## config.mk

```make
export PLATFORM = asap7
export DESIGN_NAME = prs_tx_feeder_flat
export DESIGN_NICKNAME = d
export VERILOG_FILES = /design/src/rtl/prs_tx_feeder_if.sv /design/src/rtl/prs_tx_feeder.sv /design/src/flat_wrapper.sv
export SDC_FILE = /design/constraint.sdc
export NUM_CORES = 1
export LEC_CHECK = 0
export BUFFER_PORTS_ARGS = -buffer_cell BUFx4_ASAP7_75t_R
export CORE_ASPECT_RATIO = 0.8
export CORE_MARGIN = 1.5
export CORE_UTILIZATION = 40
export CORNER = WC
export CTS_BUF_LIST = BUFx4_ASAP7_75t_R BUFx8_ASAP7_75t_R
export DETAILED_ROUTE_END_ITERATION = 7
export PLACE_DENSITY_LB_ADDON = 0.1
export SYNTH_ARGS = -nofsm -noshare
export SYNTH_HDL_FRONTEND = slang
export SYNTH_SLANG_ARGS = --single-unit
export TNS_END_PERCENT = 30
```

## constraint.sdc

```tcl
# times in ps, capacitances in fF
create_clock -name i_clk -period 820 [get_ports i_clk]
set_input_delay 123 -clock i_clk [delete_from_list [all_inputs] [get_ports i_clk]]
set_output_delay 123 -clock i_clk [all_outputs]
set_load 2 [all_outputs]
```

## src/rtl/prs_tx_feeder_if.sv

```systemverilog
// TX handshake between the PRS word feeder and the SPI slave.
// master = feeder side, slave = SPI slave side.
interface prs_tx_feeder_if #(
  parameter int DATA_BITS = 16
);
  logic                 i_TX_req;
  logic                 i_busy;
  logic [DATA_BITS-1:0] o_TX_buff;
  logic                 o_TX_valid;
  logic                 o_ready;

  modport master (
    input  i_TX_req,
    input  i_busy,
    output o_TX_buff,
    output o_TX_valid,
    output o_ready
  );

  modport slave (
    output i_TX_req,
    output i_busy,
    input  o_TX_buff,
    input  o_TX_valid,
    input  o_ready
  );
endinterface

```

## src/rtl/prs_tx_feeder.sv

```systemverilog
// Galois-LFSR word source for the SPI slave TX path, one word per frame.
// Optional PRS_FRAME_TAG_EN puts the frame count in the top bits of each word.
module prs_tx_feeder #(
  parameter int                   DATA_BITS = 16,
  parameter logic [DATA_BITS-1:0] POLY      = 16'hB400,
  parameter logic [DATA_BITS-1:0] SEED      = 16'hACE1,
  parameter int                   CNT_BITS  = 8
) (
  input  logic                i_clk,
  input  logic                i_rst_n,
  input  logic                i_en,
  prs_tx_feeder_if.master     bus,
  output logic [CNT_BITS-1:0] o_frame_cnt
);

  localparam int BW = $clog2(DATA_BITS + 1);
  localparam logic [BW-1:0] LAST = BW'(DATA_BITS - 1);
  // An all-zero LFSR would lock up, so a zero seed is replaced by 1.
  localparam logic [DATA_BITS-1:0] SEED_L =
    (SEED == '0) ? DATA_BITS'(1) : SEED;

  typedef enum logic [1:0] {
    GEN   = 2'd0,
    READY = 2'd1,
    SENT  = 2'd2
  } state_t;

  state_t               state_q, state_d;
  logic [DATA_BITS-1:0] lfsr_q, lfsr_d;
  logic [DATA_BITS-1:0] shift_q, shift_d;
  logic [DATA_BITS-1:0] buff_q, buff_d;
  logic [BW-1:0]        bit_cnt_q, bit_cnt_d;
  logic [CNT_BITS-1:0]  cnt_q, cnt_d;

  logic                 fb;
  logic [DATA_BITS-1:0] lfsr_step;
  logic [DATA_BITS-1:0] shift_step;
  logic [DATA_BITS-1:0] load_word;

  always_comb begin
    fb         = lfsr_q[0];
    lfsr_step  = (lfsr_q >> 1) ^ (fb ? POLY : '0);
    shift_step = {shift_q[DATA_BITS-2:0], fb};
`ifdef PRS_FRAME_TAG_EN
    load_word  = {cnt_q, shift_step[DATA_BITS-CNT_BITS-1:0]};
`else
    load_word  = shift_step;
`endif
  end

  always_comb begin
    state_d   = state_q;
    lfsr_d    = lfsr_q;
    shift_d   = shift_q;
    buff_d    = buff_q;
    bit_cnt_d = bit_cnt_q;
    cnt_d     = cnt_q;
    unique case (state_q)
      GEN: begin
        if (i_en) begin
          lfsr_d  = lfsr_step;
          shift_d = shift_step;
          if (bit_cnt_q == LAST) begin
            bit_cnt_d = '0;
            buff_d    = load_word;
            state_d   = READY;
          end else begin
            bit_cnt_d = bit_cnt_q + 1'b1;
          end
        end
      end
      // busy wins over a dropped request: the slave already latched the word
      READY: begin
        if (bus.i_busy) state_d = SENT;
      end
      SENT: begin
        if (!bus.i_busy) begin
          cnt_d   = cnt_q + 1'b1;
          state_d = GEN;
        end
      end
      default: state_d = GEN;
    endcase
  end

  always_ff @(posedge i_clk or negedge i_rst_n) begin
    if (!i_rst_n) begin
      state_q   <= GEN;
      lfsr_q    <= SEED_L;
      shift_q   <= '0;
      buff_q    <= '0;
      bit_cnt_q <= '0;
      cnt_q     <= '0;
    end else begin
      state_q   <= state_d;
      lfsr_q    <= lfsr_d;
      shift_q   <= shift_d;
      buff_q    <= buff_d;
      bit_cnt_q <= bit_cnt_d;
      cnt_q     <= cnt_d;
    end
  end

  assign bus.o_TX_buff  = buff_q;
  assign bus.o_ready    = (state_q == READY);
  assign bus.o_TX_valid = (state_q == READY) & bus.i_TX_req;
  assign o_frame_cnt    = cnt_q;

endmodule

```

## src/flat_wrapper.sv

```systemverilog
// flat-port wrapper written by rule: the top's interface ports become plain ports
module prs_tx_feeder_flat 
#(
  parameter int                   DATA_BITS = 16,
  parameter logic [DATA_BITS-1:0] POLY      = 16'hB400,
  parameter logic [DATA_BITS-1:0] SEED      = 16'hACE1,
  parameter int                   CNT_BITS  = 8
)
  (i_clk, i_rst_n, i_en, o_frame_cnt, bus_i_TX_req, bus_i_busy, bus_o_TX_buff, bus_o_TX_valid, bus_o_ready);
  prs_tx_feeder_if #(.DATA_BITS(DATA_BITS)) bus_i ();
  input  logic i_clk;
  input  logic i_rst_n;
  input  logic i_en;
  output logic [CNT_BITS-1:0] o_frame_cnt;
  input wire logic [$bits(bus_i.i_TX_req)-1:0] bus_i_TX_req;
  input wire logic [$bits(bus_i.i_busy)-1:0] bus_i_busy;
  output wire logic [$bits(bus_i.o_TX_buff)-1:0] bus_o_TX_buff;
  output wire logic [$bits(bus_i.o_TX_valid)-1:0] bus_o_TX_valid;
  output wire logic [$bits(bus_i.o_ready)-1:0] bus_o_ready;
  assign bus_i.i_TX_req = bus_i_TX_req;
  assign bus_i.i_busy = bus_i_busy;
  assign bus_o_TX_buff = bus_i.o_TX_buff;
  assign bus_o_TX_valid = bus_i.o_TX_valid;
  assign bus_o_ready = bus_i.o_ready;
  prs_tx_feeder #(.DATA_BITS(DATA_BITS), .POLY(POLY), .SEED(SEED), .CNT_BITS(CNT_BITS)) u_core (.i_clk(i_clk), .i_rst_n(i_rst_n), .i_en(i_en), .bus(bus_i), .o_frame_cnt(o_frame_cnt));
endmodule
```

# == Yosys cells after proc, flatten, opt, wreduce, memory -nomap -nowiden ==
# Cells that the tools add are included.
# word_totals
wordCells,30
out_inout_bits,26
register_bits,62
# classes
eq_ne,7
bitwise,3
reduce_logical,5
n_mux,7
addsub,2
# ops
cell,count
16-bit two-way mux,1
15-bit by 16-bit XOR with 16-bit output,1
"8-bit by 1-bit adder with 8-bit output, second input constant",1
2-bit two-way mux,4
"2-bit inequality test, second input constant",3
2-bit case mux with 3 select lines,1
"5-bit by 1-bit adder with 5-bit output, second input constant",1
"5-bit by 4-bit equality test with 1-bit output, second input constant",1
5-bit two-way mux,1
2-bit AND reduction,2
4-bit AND reduction,1
3-bit AND reduction,1
"2-bit by 1-bit equality test with 1-bit output, second input constant",1
"2-bit equality test, second input constant",1
2-bit zero test,1
"2-bit by 1-bit inequality test with 1-bit output, second input constant",1
1-bit AND,1
1-bit NOT,1

# == Depth between registers and ports, before layout ==
# Gate-level depths: netlist (run 1).
# depth
depth_word,4
mapped_depth,6
ltp_nobuf,4

# == Worst setup path before layout (run 1) ==
# OpenSTA, ideal clock, no wires.
# synth_path
path_type,register to register
startpoint,register u_core.bit_cnt_q[0]
endpoint,"register u_core.buff_q[10], in the netlist u_core.bus.o_TX_buff[10]"
t_arrival_ps,337.8
n_path_buf,1
synth_period_minus_slack_ps,375.4
stages_incl_launch_ff,6
path_slack_ps,444.6
path_cell_list,DFFASRHQNx1 OR3x1 OR4x1 BUFx6f AND2x2 AOI21x1
# synth_between
elab_chain_len,2
# synth_lines
element,line,rtl
start: declaration,prs_tx_feeder.sv:32,"logic [BW-1:0] bit_cnt_q, bit_cnt_d;"
start signal: assignment,prs_tx_feeder.sv:99,bit_cnt_q <= bit_cnt_d;
5-bit by 4-bit equality test with 1-bit output,prs_tx_feeder.sv:63,if (bit_cnt_q == LAST) begin
3-bit AND reduction (no line),--,
end signal: assignment,prs_tx_feeder.sv:98,buff_q <= buff_d;
end: declaration,prs_tx_feeder.sv:31,"logic [DATA_BITS-1:0] buff_q, buff_d;"
# Every way passes these cells.
# A chain may end at the register's enable or synchronous reset.

# == Worst setup path in the final report (run 1) ==
# layout_path
startpoint,register u_core.state_q[0]
endpoint,output port bus_o_TX_valid
# layout_between
elab_chain_len,2
# layout_lines
element,line,rtl
start: declaration,prs_tx_feeder.sv:28,"state_t state_q, state_d;"
start signal: assignment,prs_tx_feeder.sv:95,state_q <= state_d;
2-bit by 1-bit equality test with 1-bit output,prs_tx_feeder.sv:106,assign bus.o_TX_valid = (state_q == READY) & bus.i_TX_req;
1-bit AND,prs_tx_feeder.sv:106,
end: declaration,flat_wrapper.sv:18,output wire logic [$bits(bus_i.o_TX_valid)-1:0] bus_o_TX_valid;
# Every way passes these cells.

==> reports/results.txt, run 1 <==
The run finished with clean final reports. The largest clock skew in the final design is 5.330 ps, and the maximum clock frequency is 2090 MHz. The number of global-route vias before repair was 2196; the synthesized area was 40.01 sq um. The top-area cell type share of the netlist area works out to 0.5875.

Wires add up to 600 microns. The die boundary width was 14.18 microns. Setup repair after global routing left no endpoint under its margin. Most instantiated library cell after synthesis: DFFASRHQNx1_ASAP7_75t_R.

In this run the worst path has a maximum fanout of 8. The critical path is of the register to primary output type. The detail-routed via count per cell came out at 5.713.

The number of cells on the worst reg-to-reg path is 4. Fraction of final layout cells with drive strength greater than 1: 0.3393. For this design, the slowest cell found on the critical path is DFFASRHQNx1_ASAP7_75t_R.

The first detailed-routing pass took 2 iterations. Number of warning messages in the yosys log: 1. Arrival time at the worst endpoint: 356 ps. TritonCTS built the clock tree.

The async set-reset flop share out of synthesis works out to 1.000. The global-route wire length before repair is 1004 microns, and the worst slew margin relative to its limit is 0.1423. For the floorplan core area, the log shows 96.11 sq um. The tools report the startpoint of the most critical register-to-register path as u_core.bit_cnt_q[0]$_DFFE_PN0P_. Sorting the synthesized cells by area gives the leading types as DFFASRHQNx1_ASAP7_75t_R (59%), AOI21x1_ASAP7_75t_R (13%), AND2x2_ASAP7_75t_R (10%). The final layout contains 333 nets.

During I/O placement, the number of pins put on the boundary was 31. In this run the deepest clock path goes through 2 buffers. The worst reg-to-reg setup slack is 352 ps, and the H-tree level count is 3. The kind of start point of the critical path was a register. The final period demand of the worst path came out at 478.5 ps.

The type of the tightest min-delay check was input port to register. The worst hold margin came out at 70.78 ps. The floorplan step defined a die boundary enclosing 169.4 sq um.

TritonCTS buffer count: 9. Routability-driven placement finished with a final weighted congestion of 0.5098. The number of different library cells used by synthesis comes to 22. The startpoint identified for the worst hold timing path is bus_i_busy. Worst-case hold path end point: u_core.state_q[1]$_DFFE_PN0P_. The largest vdd supply drop is 1.725 mV. Sorting the synthesized cells by how often they occur yields DFFASRHQNx1_ASAP7_75t_R (62), AND2x2_ASAP7_75t_R (48), AOI21x1_ASAP7_75t_R (44), INVx1_ASAP7_75t_R (28), BUFx2_ASAP7_75t_R (9). Number of maximum-capacitance constraint violations: 0. The filler cells instantiated in the layout total 499.

The count of mapped cells out of synthesis was 237; the vertical die dimension was 11.95 microns. Post-CTS timing repair inserted 0 buffers for setup. The total count of hold-check failures in the final report was 0; the average wire length per cell after detail routing was 1.511 microns. For this run, the slowest stage of the critical path takes 113 ps. Count of final max-slew check failures: 0.

The number of antenna diodes in the final layout is 0. The final worst-path cycle share came out at 0.5836. After clock tree synthesis, the clock-pin slew on the worst setup and hold paths is 32 ps. The fraction of the yosys area taken by sequential cells was 0.5875; the required time at the worst-slack endpoint was 697 ps. The initial core utilization was 0.4163; the number of vias in the routed layout was 2268.

In this run the static leakage power is 471.8 nW. Along the worst hold path, the cell count comes to 2. The area growth from synthesis to layout is 20.26%. The post-DP HPWL was 401.1 microns; the hold-fix buffer count after cts was 0.

The count of nets left with antenna violations once routing finished came out at 0. The count of buffers added on input and output ports is 30. The later pin in the worst-skew pair is clocked with a latency of 88 ps. Setup violations remaining at the end of the flow were counted as 0. The power per unit of standard cell area was 5423 nW/um^2; the register bit total from synthesis was 62.

After floorplanning, the core was divided into 32 placement rows. The run gives 0.04687 as the total track usage. The largest net degree at the start of global routing was 63; the mean instance size in the synthesized netlist was 0.1688 sq um. After the first detailed-routing iteration, the DRC count stood at 46.

The number of gates resized after CTS was 0. At the pin with the least slew margin, the transition time is 274.5 ps. The signal on the critical path passes through INVx1, AND3x1, BUFx4.

Flip-flop cell with the highest count after synthesis: DFFASRHQNx1_ASAP7_75t_R. The worst register-to-register path ends at u_core.state_q[0]$_DFFE_PN0P_. The biggest area contributor in the post-synthesis netlist is DFFASRHQNx1_ASAP7_75t_R. The total overflow reported by the global router is 0, and the count of clock tree sinks is 62.

STA classifies the critical path endpoint as a primary output. The number of DRC violations after detailed routing came out at 0. The cell at the root of the clock tree was BUFx4_ASAP7_75t_R. Adding up every negative setup slack in the final design gives 0 ps.
[critical path: cells and delay by family, from the launching register on]
kind,cells,cell delay (ps)
flops,1,113
simple gates,1,51
buf+inv,2,102
[layout by cell type, fill, tap and decap left out, drive strengths merged]
cell type,netlist,routed
XNOR2,7,7
INV,28,34
DFFASRHQN,62,62
OR4,4,4
OA21,5,5
OAI21,4,4
OR3,5,5
XOR2,4,4
OA211,1,1
AND3,2,2
AND4,1,1
NAND2,4,4
NAND3,1,1
OR2,2,2
BUF,13,42
AND2,48,48
TIEHI,1,62
NOR2,1,1
AOI21,44,44
[report_power, final]
part / switching, mW / internal (mW)
clock: 0.0258 / 0.0195
combinational: 0.0402 / 0.0467
sequential: 0.0220 / 0.106
[cells by family after synthesis]
logic type | Yosys count | share of synthesized area
simple gates | 68 | 0.1523
flops | 62 | 0.5875
compound gates | 54 | 0.1556
buf+inv | 41 | 0.05867
xor+xnor | 11 | 0.04483
other cells | 1 | 0.001093
[state kept, by name (all words and copies together), names as in the netlist]
name,count
u_core.bit_cnt_q,5
u_core.shift_q,15
u_core.lfsr_q,16
u_core.state_q,2
u_core.bus.o_TX_buff,16
u_core.o_frame_cnt,8
[worst max-delay path by stage]
stage | from | slack, ps | cells after the start | endpoint
floorplan | u_core.bit_cnt_q[0]$_DFFE_PN0P_ | 445 | 5 | u_core.bus.o_TX_buff[10]$_DFFE_PN0P_
global placement | i_en | 346 | 4 | u_core.state_q[0]$_DFFE_PN0P_
detailed placement | i_en | 340 | 4 | u_core.state_q[0]$_DFFE_PN0P_
CTS | u_core.state_q[0]$_DFFE_PN0P_ | 339 | 3 | bus_o_TX_valid
global route | u_core.state_q[0]$_DFFE_PN0P_ | 330 | 3 | bus_o_TX_valid
finish | u_core.state_q[0]$_DFFE_PN0P_ | 341 | 3 | bus_o_TX_valid
[layer usage]
layer | GRT usage | wire length, microns | vias up
M7 | 0 | 0 | -
M6 | 0 | 0 | 0
M5 | 0.01453 | 26 | 0
M4 | 0.02251 | 38 | 29
M3 | 0.09145 | 291 | 75
M2 | 0.1017 | 244 | 1303
M1 | - | - | 861
[layout make-up]
cell class                      instances  area [sq um]  share of cell area
Multi-Input combinational cell        133         14.11              0.2933
Timing Repair Buffer                   32         3.222             0.06697
Tie cell                               62         2.712             0.05636
Tap cell                               64         1.866             0.03879
Inverter                               28         1.225             0.02545
Clock buffer                           10         1.021             0.02121
Clock inverter                          6        0.4520            0.009394
Sequential cell                        62         23.50              0.4885
[per-stage QoR]
step                      std cells  cell area [sq um]  utilization  worst slack, ps  total power [mW]
after global routing            397              48.11       0.5006            329.7            0.2724
after global placement          381              46.64       0.4853            346.3            0.2179
final                           397              48.11       0.5006            341.5            0.2609
after CTS                       397              48.11       0.5006            339.5            0.2640
after detailed placement        381              46.64       0.4853            339.5            0.2191
after floorplan                 298              42.68            -            444.6            0.1981
Note: power is estimated with default switching activity, not from simulation.
==> run 2: changes to the inputs <==
==> constraint.sdc (replaced) <==
# times in ps, capacitances in fF
create_clock -name i_clk -period 480 [get_ports i_clk]
set_input_delay 72 -clock i_clk [delete_from_list [all_inputs] [get_ports i_clk]]
set_output_delay 72 -clock i_clk [all_outputs]
set_load 2 [all_outputs]
==> run 2 against run 1 <==
  * Routed wire length is 0.83% lower
  * Worst hold slack got worse by 50 ps
  * Clock-buffer cell count increased by 3
  * Critical path depth did not move
  * Cell count grew 0.25%
  * Via count is 1.1% lower
  * First-iteration DRC count decreased by 22%
  * Sequential cell count is the same
  * Sequential share of layout area decreased by 0.41 points
  * Largest cell class unchanged
  * Largest power group unchanged
==> reports/results.txt, run 2 (synthesized netlist as in run 1, its figures left out) <==
The flow ran to the end, and the final reports show no timing, DRC or antenna violations. The final period demand of the worst path was 418.8 ps. The average wire length per cell after detail routing was 1.495 microns (-1.1%); the count of final max-slew check failures was 0 (unchanged). The run gives 0 ps (unchanged) as the summed negative setup slack over all endpoints. The power per unit of standard cell area is 9433 nW/um^2 (+74%). M4 wire length: 28 microns (-26%).

The number of iterations in the first detailed-routing pass was 2 (unchanged); the total count of hold-check failures in the final report was 0 (unchanged). The worst slew margin relative to its limit is 0.2795 (+0.1372), and the violation count after the first detailed-route iteration is 36 (-22%). The die boundary width was 14.18 microns (unchanged). The share of power burned in combinational logic is 0.326 (-0.008). The final routed wirelength across all metal layers is 595 microns (-0.83%), and the insertion delay to the later sink of the worst-skew pair is 88 ps (about the same).

The hold-fix buffer count after cts came out at 0 (unchanged). The number of buffers inserted by post-CTS setup repair was 0 (unchanged); the maximum clock frequency was 2388 MHz. Setup repair after global routing left no endpoint under its margin.

The post-DP HPWL was 395 microns (-1.5%); the switching fraction of total power was 0.3233 (-0.01402). The number of rows created at floorplan is 32 (unchanged), and the internal power component is 0.3093 mW (+79%). TritonCTS built the clock tree. The delay of the slowest critical-path stage was 108 ps (-5 ps); the final worst-path cycle share was 0.8725.

The count of input and output buffers came out at 30 (unchanged). The signal on the critical path passes through INVx1, AND3x1, BUFx4. The design area was 48.52 sq um (+0.85%). The final estimated routing congestion in global placement came out at 0.4983 (-2.3%). The logs give 3 (unchanged) for the H-tree level count and 23.50 sq um (unchanged) for the register area.

The end-of-flow core utilization was 0.5049 (+0.004247); the required time at the worst-slack endpoint was 408 ps (-289 ps). Count of clock tree sinks: 62 (unchanged). The slowest stage of the critical path belongs to the cell DFFASRHQNx1_ASAP7_75t_R. The total power consumption of the routed design is 0.4577 mW (+75%). Top cell family by delay on the critical path: flip-flops. The logs give 382 (+0.26%) for the cell count after placement and 63 (unchanged) for the largest net degree at the start of global routing. The number of fill cells in the layout was 508 (+1.8%); the multi-input logic area was 14.11 sq um (unchanged).

The tools report the endpoint kind of the worst setup timing path as a primary output. The number of maximum-capacitance constraint violations is 0 (unchanged). The clock slew seen by the registers of the worst setup and hold paths is 30 ps (-2 ps). The top cell types in the final layout, fill and taps aside, are DFFASRHQNx1_ASAP7_75t_R (62), TIEHIx1_ASAP7_75t_R (62), AND2x2_ASAP7_75t_R (48).

The antenna diode count is 0 (unchanged), and the transition time of the tightest slew-check pin is 230.6 ps (-43.89 ps). For the number of nets at the end of the flow, the log shows 334 (+0.30%). The share of power burned in the clock network is 0.194 (+0.020). For the net switching power, the log shows 0.1480 mW (+68%). The worst setup path is launched from a register. The post-route M2 wirelength was 252 microns (+3.3%).

The final cell count without fillers is 398 (+0.25%). The number of buffers and inverters on the critical path was 2 (unchanged); the vertical die dimension was 11.95 microns (unchanged). The tools report the initial core utilization as 0.4163 (unchanged). The detail-routed via count per cell was 5.636 (-1.4%). The logs give 2243 (-1.1%) for the number of vias in the routed layout and 0.480 (-0.012) for the sequential group share of total power.

The area growth from synthesis to layout is 21.28%. The run gives 284 microns (-2.4%) as the M3 wire length. The tools report the largest vdd supply drop as 3.143 mV (+82%). For the total overflow reported by the global router, the log shows 0 (unchanged). The run gives 0 (unchanged) as the final setup violation count. Cell at the root of the clock tree: BUFx4_ASAP7_75t_R. The floorplan die area is 169.4 sq um (unchanged), and the global-route wire length before repair is 987 microns (-1.7%). The critical-path maximum fanout works out to 8 (unchanged).

The arrival time at the worst endpoint came out at 347 ps (-9 ps). The logs give 0 (unchanged) for the number of routed nets with antenna violations and 9 (unchanged) for the TritonCTS buffer count. Floorplan core area: 96.11 sq um (unchanged).

The quantity of gates resized following cts is 0 (unchanged). The logs give 0.04641 (-0.0004562) for the total track usage and 31 (unchanged) for the boundary pin count. The total cell area at the placement stage is 46.77 sq um (+0.28%). The path class of the tightest hold or removal check is input port to register. The worst setup path is of the register to primary output kind. For the number of global-route vias before repair, the log shows 2111 (-3.9%). The largest clock skew in the final design is 5.833 ps (+0.5030 ps), and the fraction of final layout cells with drive strength greater than 1 is 0.3413 (+0.001978).

The tools report the static leakage as 481.3 nW (+2.0%). The tools report the maximum number of buffers from clock root to sink as 2 (unchanged). The number of DRC violations after detailed routing is 0 (unchanged).
-- run 2: cell count changes in the layout (fill, tap and decap cells not counted) --
cell / before / now
BUFx2_ASAP7_75t_R: 1 / 2
BUFx3_ASAP7_75t_R: 1 / 0
BUFx6f_ASAP7_75t_R: 0 / 1
BUFx8_ASAP7_75t_R: 0 / 3
INVx2_ASAP7_75t_R: 3 / 1
INVx3_ASAP7_75t_R: 1 / 2
INVx5_ASAP7_75t_R: 2 / 0
-- run 2: final timing paths --
kind	start	to	slack [ps]	depth (start not counted)
max	u_core.state_q[0]$_DFFE_PN0P_	bus_o_TX_valid	61	3
min	bus_i_busy	u_core.state_q[1]$_DFFE_PN0P_	20	2
max reg2reg	u_core.bit_cnt_q[0]$_DFFE_PN0P_	u_core.bus.o_TX_buff[15]$_DFFE_PN0P_	62	4
min reg2reg	u_core.lfsr_q[3]$_DFFE_PN0P_	u_core.lfsr_q[3]$_DFFE_PN0P_	82	1
max in group asynchronous	i_rst_n	u_core.lfsr_q[11]$_DFFE_PN1P_	341	1
min in group asynchronous	i_rst_n	u_core.lfsr_q[4]$_DFFE_PN0P_	31	1
-- run 2: power by group through the flow --
| stage | Sequential, mW | Combinational, mW | Clock [mW] |
|---|---|---|---|
| after floorplan | 0.216 | 0.122 | 0 |
| after global placement | 0.223 | 0.150 | 0 |
| after detailed placement | 0.223 | 0.151 | 0 |
| after CTS | 0.220 | 0.151 | 0.0904 |
| after global routing | 0.223 | 0.158 | 0.0946 |
| final | 0.220 | 0.149 | 0.0887 |
-- run 2: metrics by stage --
stage               hold WS, ps  setup slack (ps)
CTS                       16.32             56.09
global placement          81.94             70.05
detailed placement        82.55             63.69
global route              14.89             42.36
floorplan                 29.16             104.6
finish                    20.48             61.20
-- run 2: layout make-up --
| type | count | area share |
|---|---|---|
| sequential | 62 | 0.4844 |
| tap | 64 | 0.03846 |
| timing repair buffer | 33 | 0.06911 |
| clock inverter | 3 | 0.004207 |
| multi-input combinational | 133 | 0.2909 |
| clock buffer | 13 | 0.03185 |
| inverter | 28 | 0.02524 |
| tie | 62 | 0.05589 |
-- run 2: worst register-to-register path, stage by stage, from the launching register on --
cell                     delay (ps)
DFFASRHQNx1_ASAP7_75t_R         116
OR3x1_ASAP7_75t_R                63
OR4x1_ASAP7_75t_R               122
AND2x2_ASAP7_75t_R               67
AOI21x1_ASAP7_75t_R              20
-- run 2: per-layer routing --
| metal | vias to the layer above | global-route usage | part of all wire |
|---|---|---|---|
| M7 | - | 0 | 0 |
| M6 | 0 | 0 | 0 |
| M5 | 2 | 0.01829 | 0.050 |
| M4 | 36 | 0.01966 | 0.047 |
| M3 | 66 | 0.08609 | 0.48 |
| M2 | 1276 | 0.1051 | 0.42 |
| M1 | 863 | - | - |
==> run 3: changes to the inputs <==
--- a/config.mk
+++ b/config.mk
@@ -10,7 +10,6 @@
 export CORE_MARGIN = 1.5
 export CORE_UTILIZATION = 40
 export CORNER = WC
-export CTS_BUF_LIST = BUFx4_ASAP7_75t_R BUFx8_ASAP7_75t_R
 export DETAILED_ROUTE_END_ITERATION = 7
 export PLACE_DENSITY_LB_ADDON = 0.1
 export SYNTH_ARGS = -nofsm -noshare
==> run 3 against run 2 <==
  * Register-to-register slack about the same
  * Total power rose by 1.2%
  * First-iteration DRC count fell by 25%
  * Sequential power about the same
  * Non-clock buffer count stayed put
  * Global-route usage barely moved
  * Die area unchanged
  * Routed wire length increased by 0.50%
  * Largest cell class unchanged
==> reports/results.txt, run 3 (synthesized netlist as in run 1, its figures left out) <==
The count of input and output buffers is 30 (unchanged), and the end-of-flow core utilization is 0.5061 (+0.001214). The number of buffers inserted by post-CTS setup repair came out at 0 (unchanged). The largest net degree at the start of global routing was 63 (unchanged).

The number of global-route vias before repair came out at 2116 (+0.24%). The initial core utilization is 0.4163 (unchanged), and the number of iterations in the first detailed-routing pass is 2 (unchanged). The transition time of the tightest slew-check pin works out to 230.8 ps (+0.2374 ps).

The final cell count without fillers was 398 (unchanged); the fraction of final layout cells with drive strength greater than 1 was 0.3413 (unchanged). For the M3 wire length, the log shows 286 microns (+0.70%). The number of DRC violations after detailed routing is 0 (unchanged). For the post-DP HPWL, the log shows 395 microns (unchanged). The number of maximum-capacitance constraint violations is 0 (unchanged). The summed negative setup slack over all endpoints was 0 ps (unchanged). The cell at the root of the clock tree is BUFx4_ASAP7_75t_R. The power per unit of standard cell area is 9520 nW/um^2 (+0.92%), and the average wire length per cell after detail routing is 1.503 microns (+0.50%). The total cell area at the placement stage was 46.77 sq um (unchanged). The endpoint kind of the worst setup timing path is a primary output.

The tools report the kind of start point of the critical path as a register. The total track usage is 0.04646 (about the same), and the number of vias in the routed layout is 2245 (+0.089%). Setup repair after global routing left no endpoint under its margin. The maximum number of buffers from clock root to sink is 2 (unchanged). The number of buffers and inverters on the critical path came out at 2 (unchanged). The static leakage was 484.1 nW (+0.59%).

The clock slew seen by the registers of the worst setup and hold paths was 30 ps (about the same). Among all stages on the critical path, the largest delay is contributed by DFFASRHQNx1_ASAP7_75t_R. In this design, the largest share of critical-path delay is due to flip-flops. Walking the worst path, the cells encountered are INVx1, AND3x1, BUFx4. The insertion delay to the later sink of the worst-skew pair was 88 ps (about the same); the count of final max-slew check failures was 0 (unchanged).

The run gives 2387 MHz (about the same) as the maximum clock frequency. For the H-tree level count, the log shows 3 (unchanged). The setup path with the least slack is of type register to primary output. The vertical die dimension is 11.95 microns (unchanged). The tools report the number of routed nets with antenna violations as 0 (unchanged). The tools report the final estimated routing congestion in global placement as 0.4983 (unchanged). TritonCTS built the clock tree. The run gives 169.4 sq um (unchanged) as the floorplan die area. The quantity of gates resized following cts was 0 (unchanged). The logs give 382 (unchanged) for the cell count after placement and 62 (unchanged) for the count of clock tree sinks. The final routed wirelength across all metal layers is 598 microns (+0.50%). The detail-routed via count per cell came out at 5.641 (about the same).

The tools report the M4 wire length as 27 microns (-3.6%). The final setup violation count is 0 (unchanged). Leaving out fill and tap cells, the most frequent cells in the layout are DFFASRHQNx1_ASAP7_75t_R (62), TIEHIx1_ASAP7_75t_R (62), AND2x2_ASAP7_75t_R (48). The critical-path maximum fanout works out to 8 (unchanged). The run finished with clean final reports. For the largest clock skew in the final design, the log shows 5.848 ps (+0.01479 ps). The final worst-path cycle share was 0.8727 (about the same); the required time at the worst-slack endpoint was 408 ps (about the same). The logs give 0 (unchanged) for the antenna diode count and 96.11 sq um (unchanged) for the floorplan core area. The area growth from synthesis to layout is 21.57%. In this run the worst hold path is classified as input port to register. The TritonCTS buffer count is 9 (unchanged), and the global-route wire length before repair is 990 microns (+0.30%). For the violation count after the first detailed-route iteration, the log shows 27 (-25%). Worst slew margin relative to its limit: 0.2788 (-0.0007420). The largest vdd supply drop is 3.146 mV (about the same), and the boundary pin count is 31 (unchanged). The total count of hold-check failures in the final report was 0 (unchanged). The final period demand of the worst path is 418.9 ps (+0.08090 ps), and the design area is 48.64 sq um (+0.24%).

The number of rows created at floorplan was 32 (unchanged); the total power consumption of the routed design was 0.4630 mW (+1.2%). The run gives 0 (unchanged) as the total overflow reported by the global router. The tools report the post-route M2 wirelength as 253 microns (+0.40%). The number of nets at the end of the flow was 334 (unchanged); the arrival time at the worst endpoint was 347 ps (about the same). Delay of the slowest critical-path stage: 108 ps (about the same). The die boundary width is 14.18 microns (unchanged), and the hold-fix buffer count after cts is 0 (unchanged).
==> run 3: cell count changes in the layout (fill, tap and decap cells not counted), sizes merged <==
cell and delta:
BUF +1, INV -1
==> run 3: metal layers <==
layer | up-vias | track usage
M7 | - | 0
M6 | 0 | 0
M5 | 2 | 0.01829
M4 | 36 | 0.01966
M3 | 64 | 0.08590
M2 | 1280 | 0.1055
M1 | 863 | -
==> run 3: per-stage QoR <==
stage          setup slack, ps  hold slack (ps)
2_1_floorplan            104.6            29.16
3_3_place_gp             70.05            81.94
3_5_place_dp             63.69            82.55
4_1_cts                  55.74            15.97
5_1_grt                  42.33            14.85
6_report                 61.12            20.40
==> run 3: final timing paths <==
kind	cells past startpoint	slack, ps	end	start
max reg2reg	4	62	u_core.bus.o_TX_buff[15]$_DFFE_PN0P_	u_core.bit_cnt_q[0]$_DFFE_PN0P_
max in group asynchronous	1	342	u_core.lfsr_q[11]$_DFFE_PN1P_	i_rst_n
max	3	61	bus_o_TX_valid	u_core.state_q[0]$_DFFE_PN0P_
min	2	20	u_core.state_q[1]$_DFFE_PN0P_	bus_i_busy
min in group asynchronous	1	31	u_core.lfsr_q[4]$_DFFE_PN0P_	i_rst_n
min reg2reg	1	82	u_core.lfsr_q[3]$_DFFE_PN0P_	u_core.lfsr_q[3]$_DFFE_PN0P_
==> run 3: where the power goes <==
part	total, mW	leakage, nW	switching (mW)	internal, mW
registers	0.220	176	0.0380	0.182
logic	0.149	276	0.0686	0.0804
clock network	0.0939	32.1	0.0416	0.0524
==> run 3: final cells by class <==
| cell class | instances | area (sq um) |
|---|---|---|
| inverter | 28 | 1.225 |
| clock inverter | 2 | 0.1458 |
| fill | 508 | 47.47 |
| clock buffer | 14 | 1.720 |
| tap | 64 | 1.866 |
| timing repair buffer | 33 | 3.353 |
| multi-input combinational | 133 | 14.11 |
| sequential | 62 | 23.50 |
| tie | 62 | 2.712 |
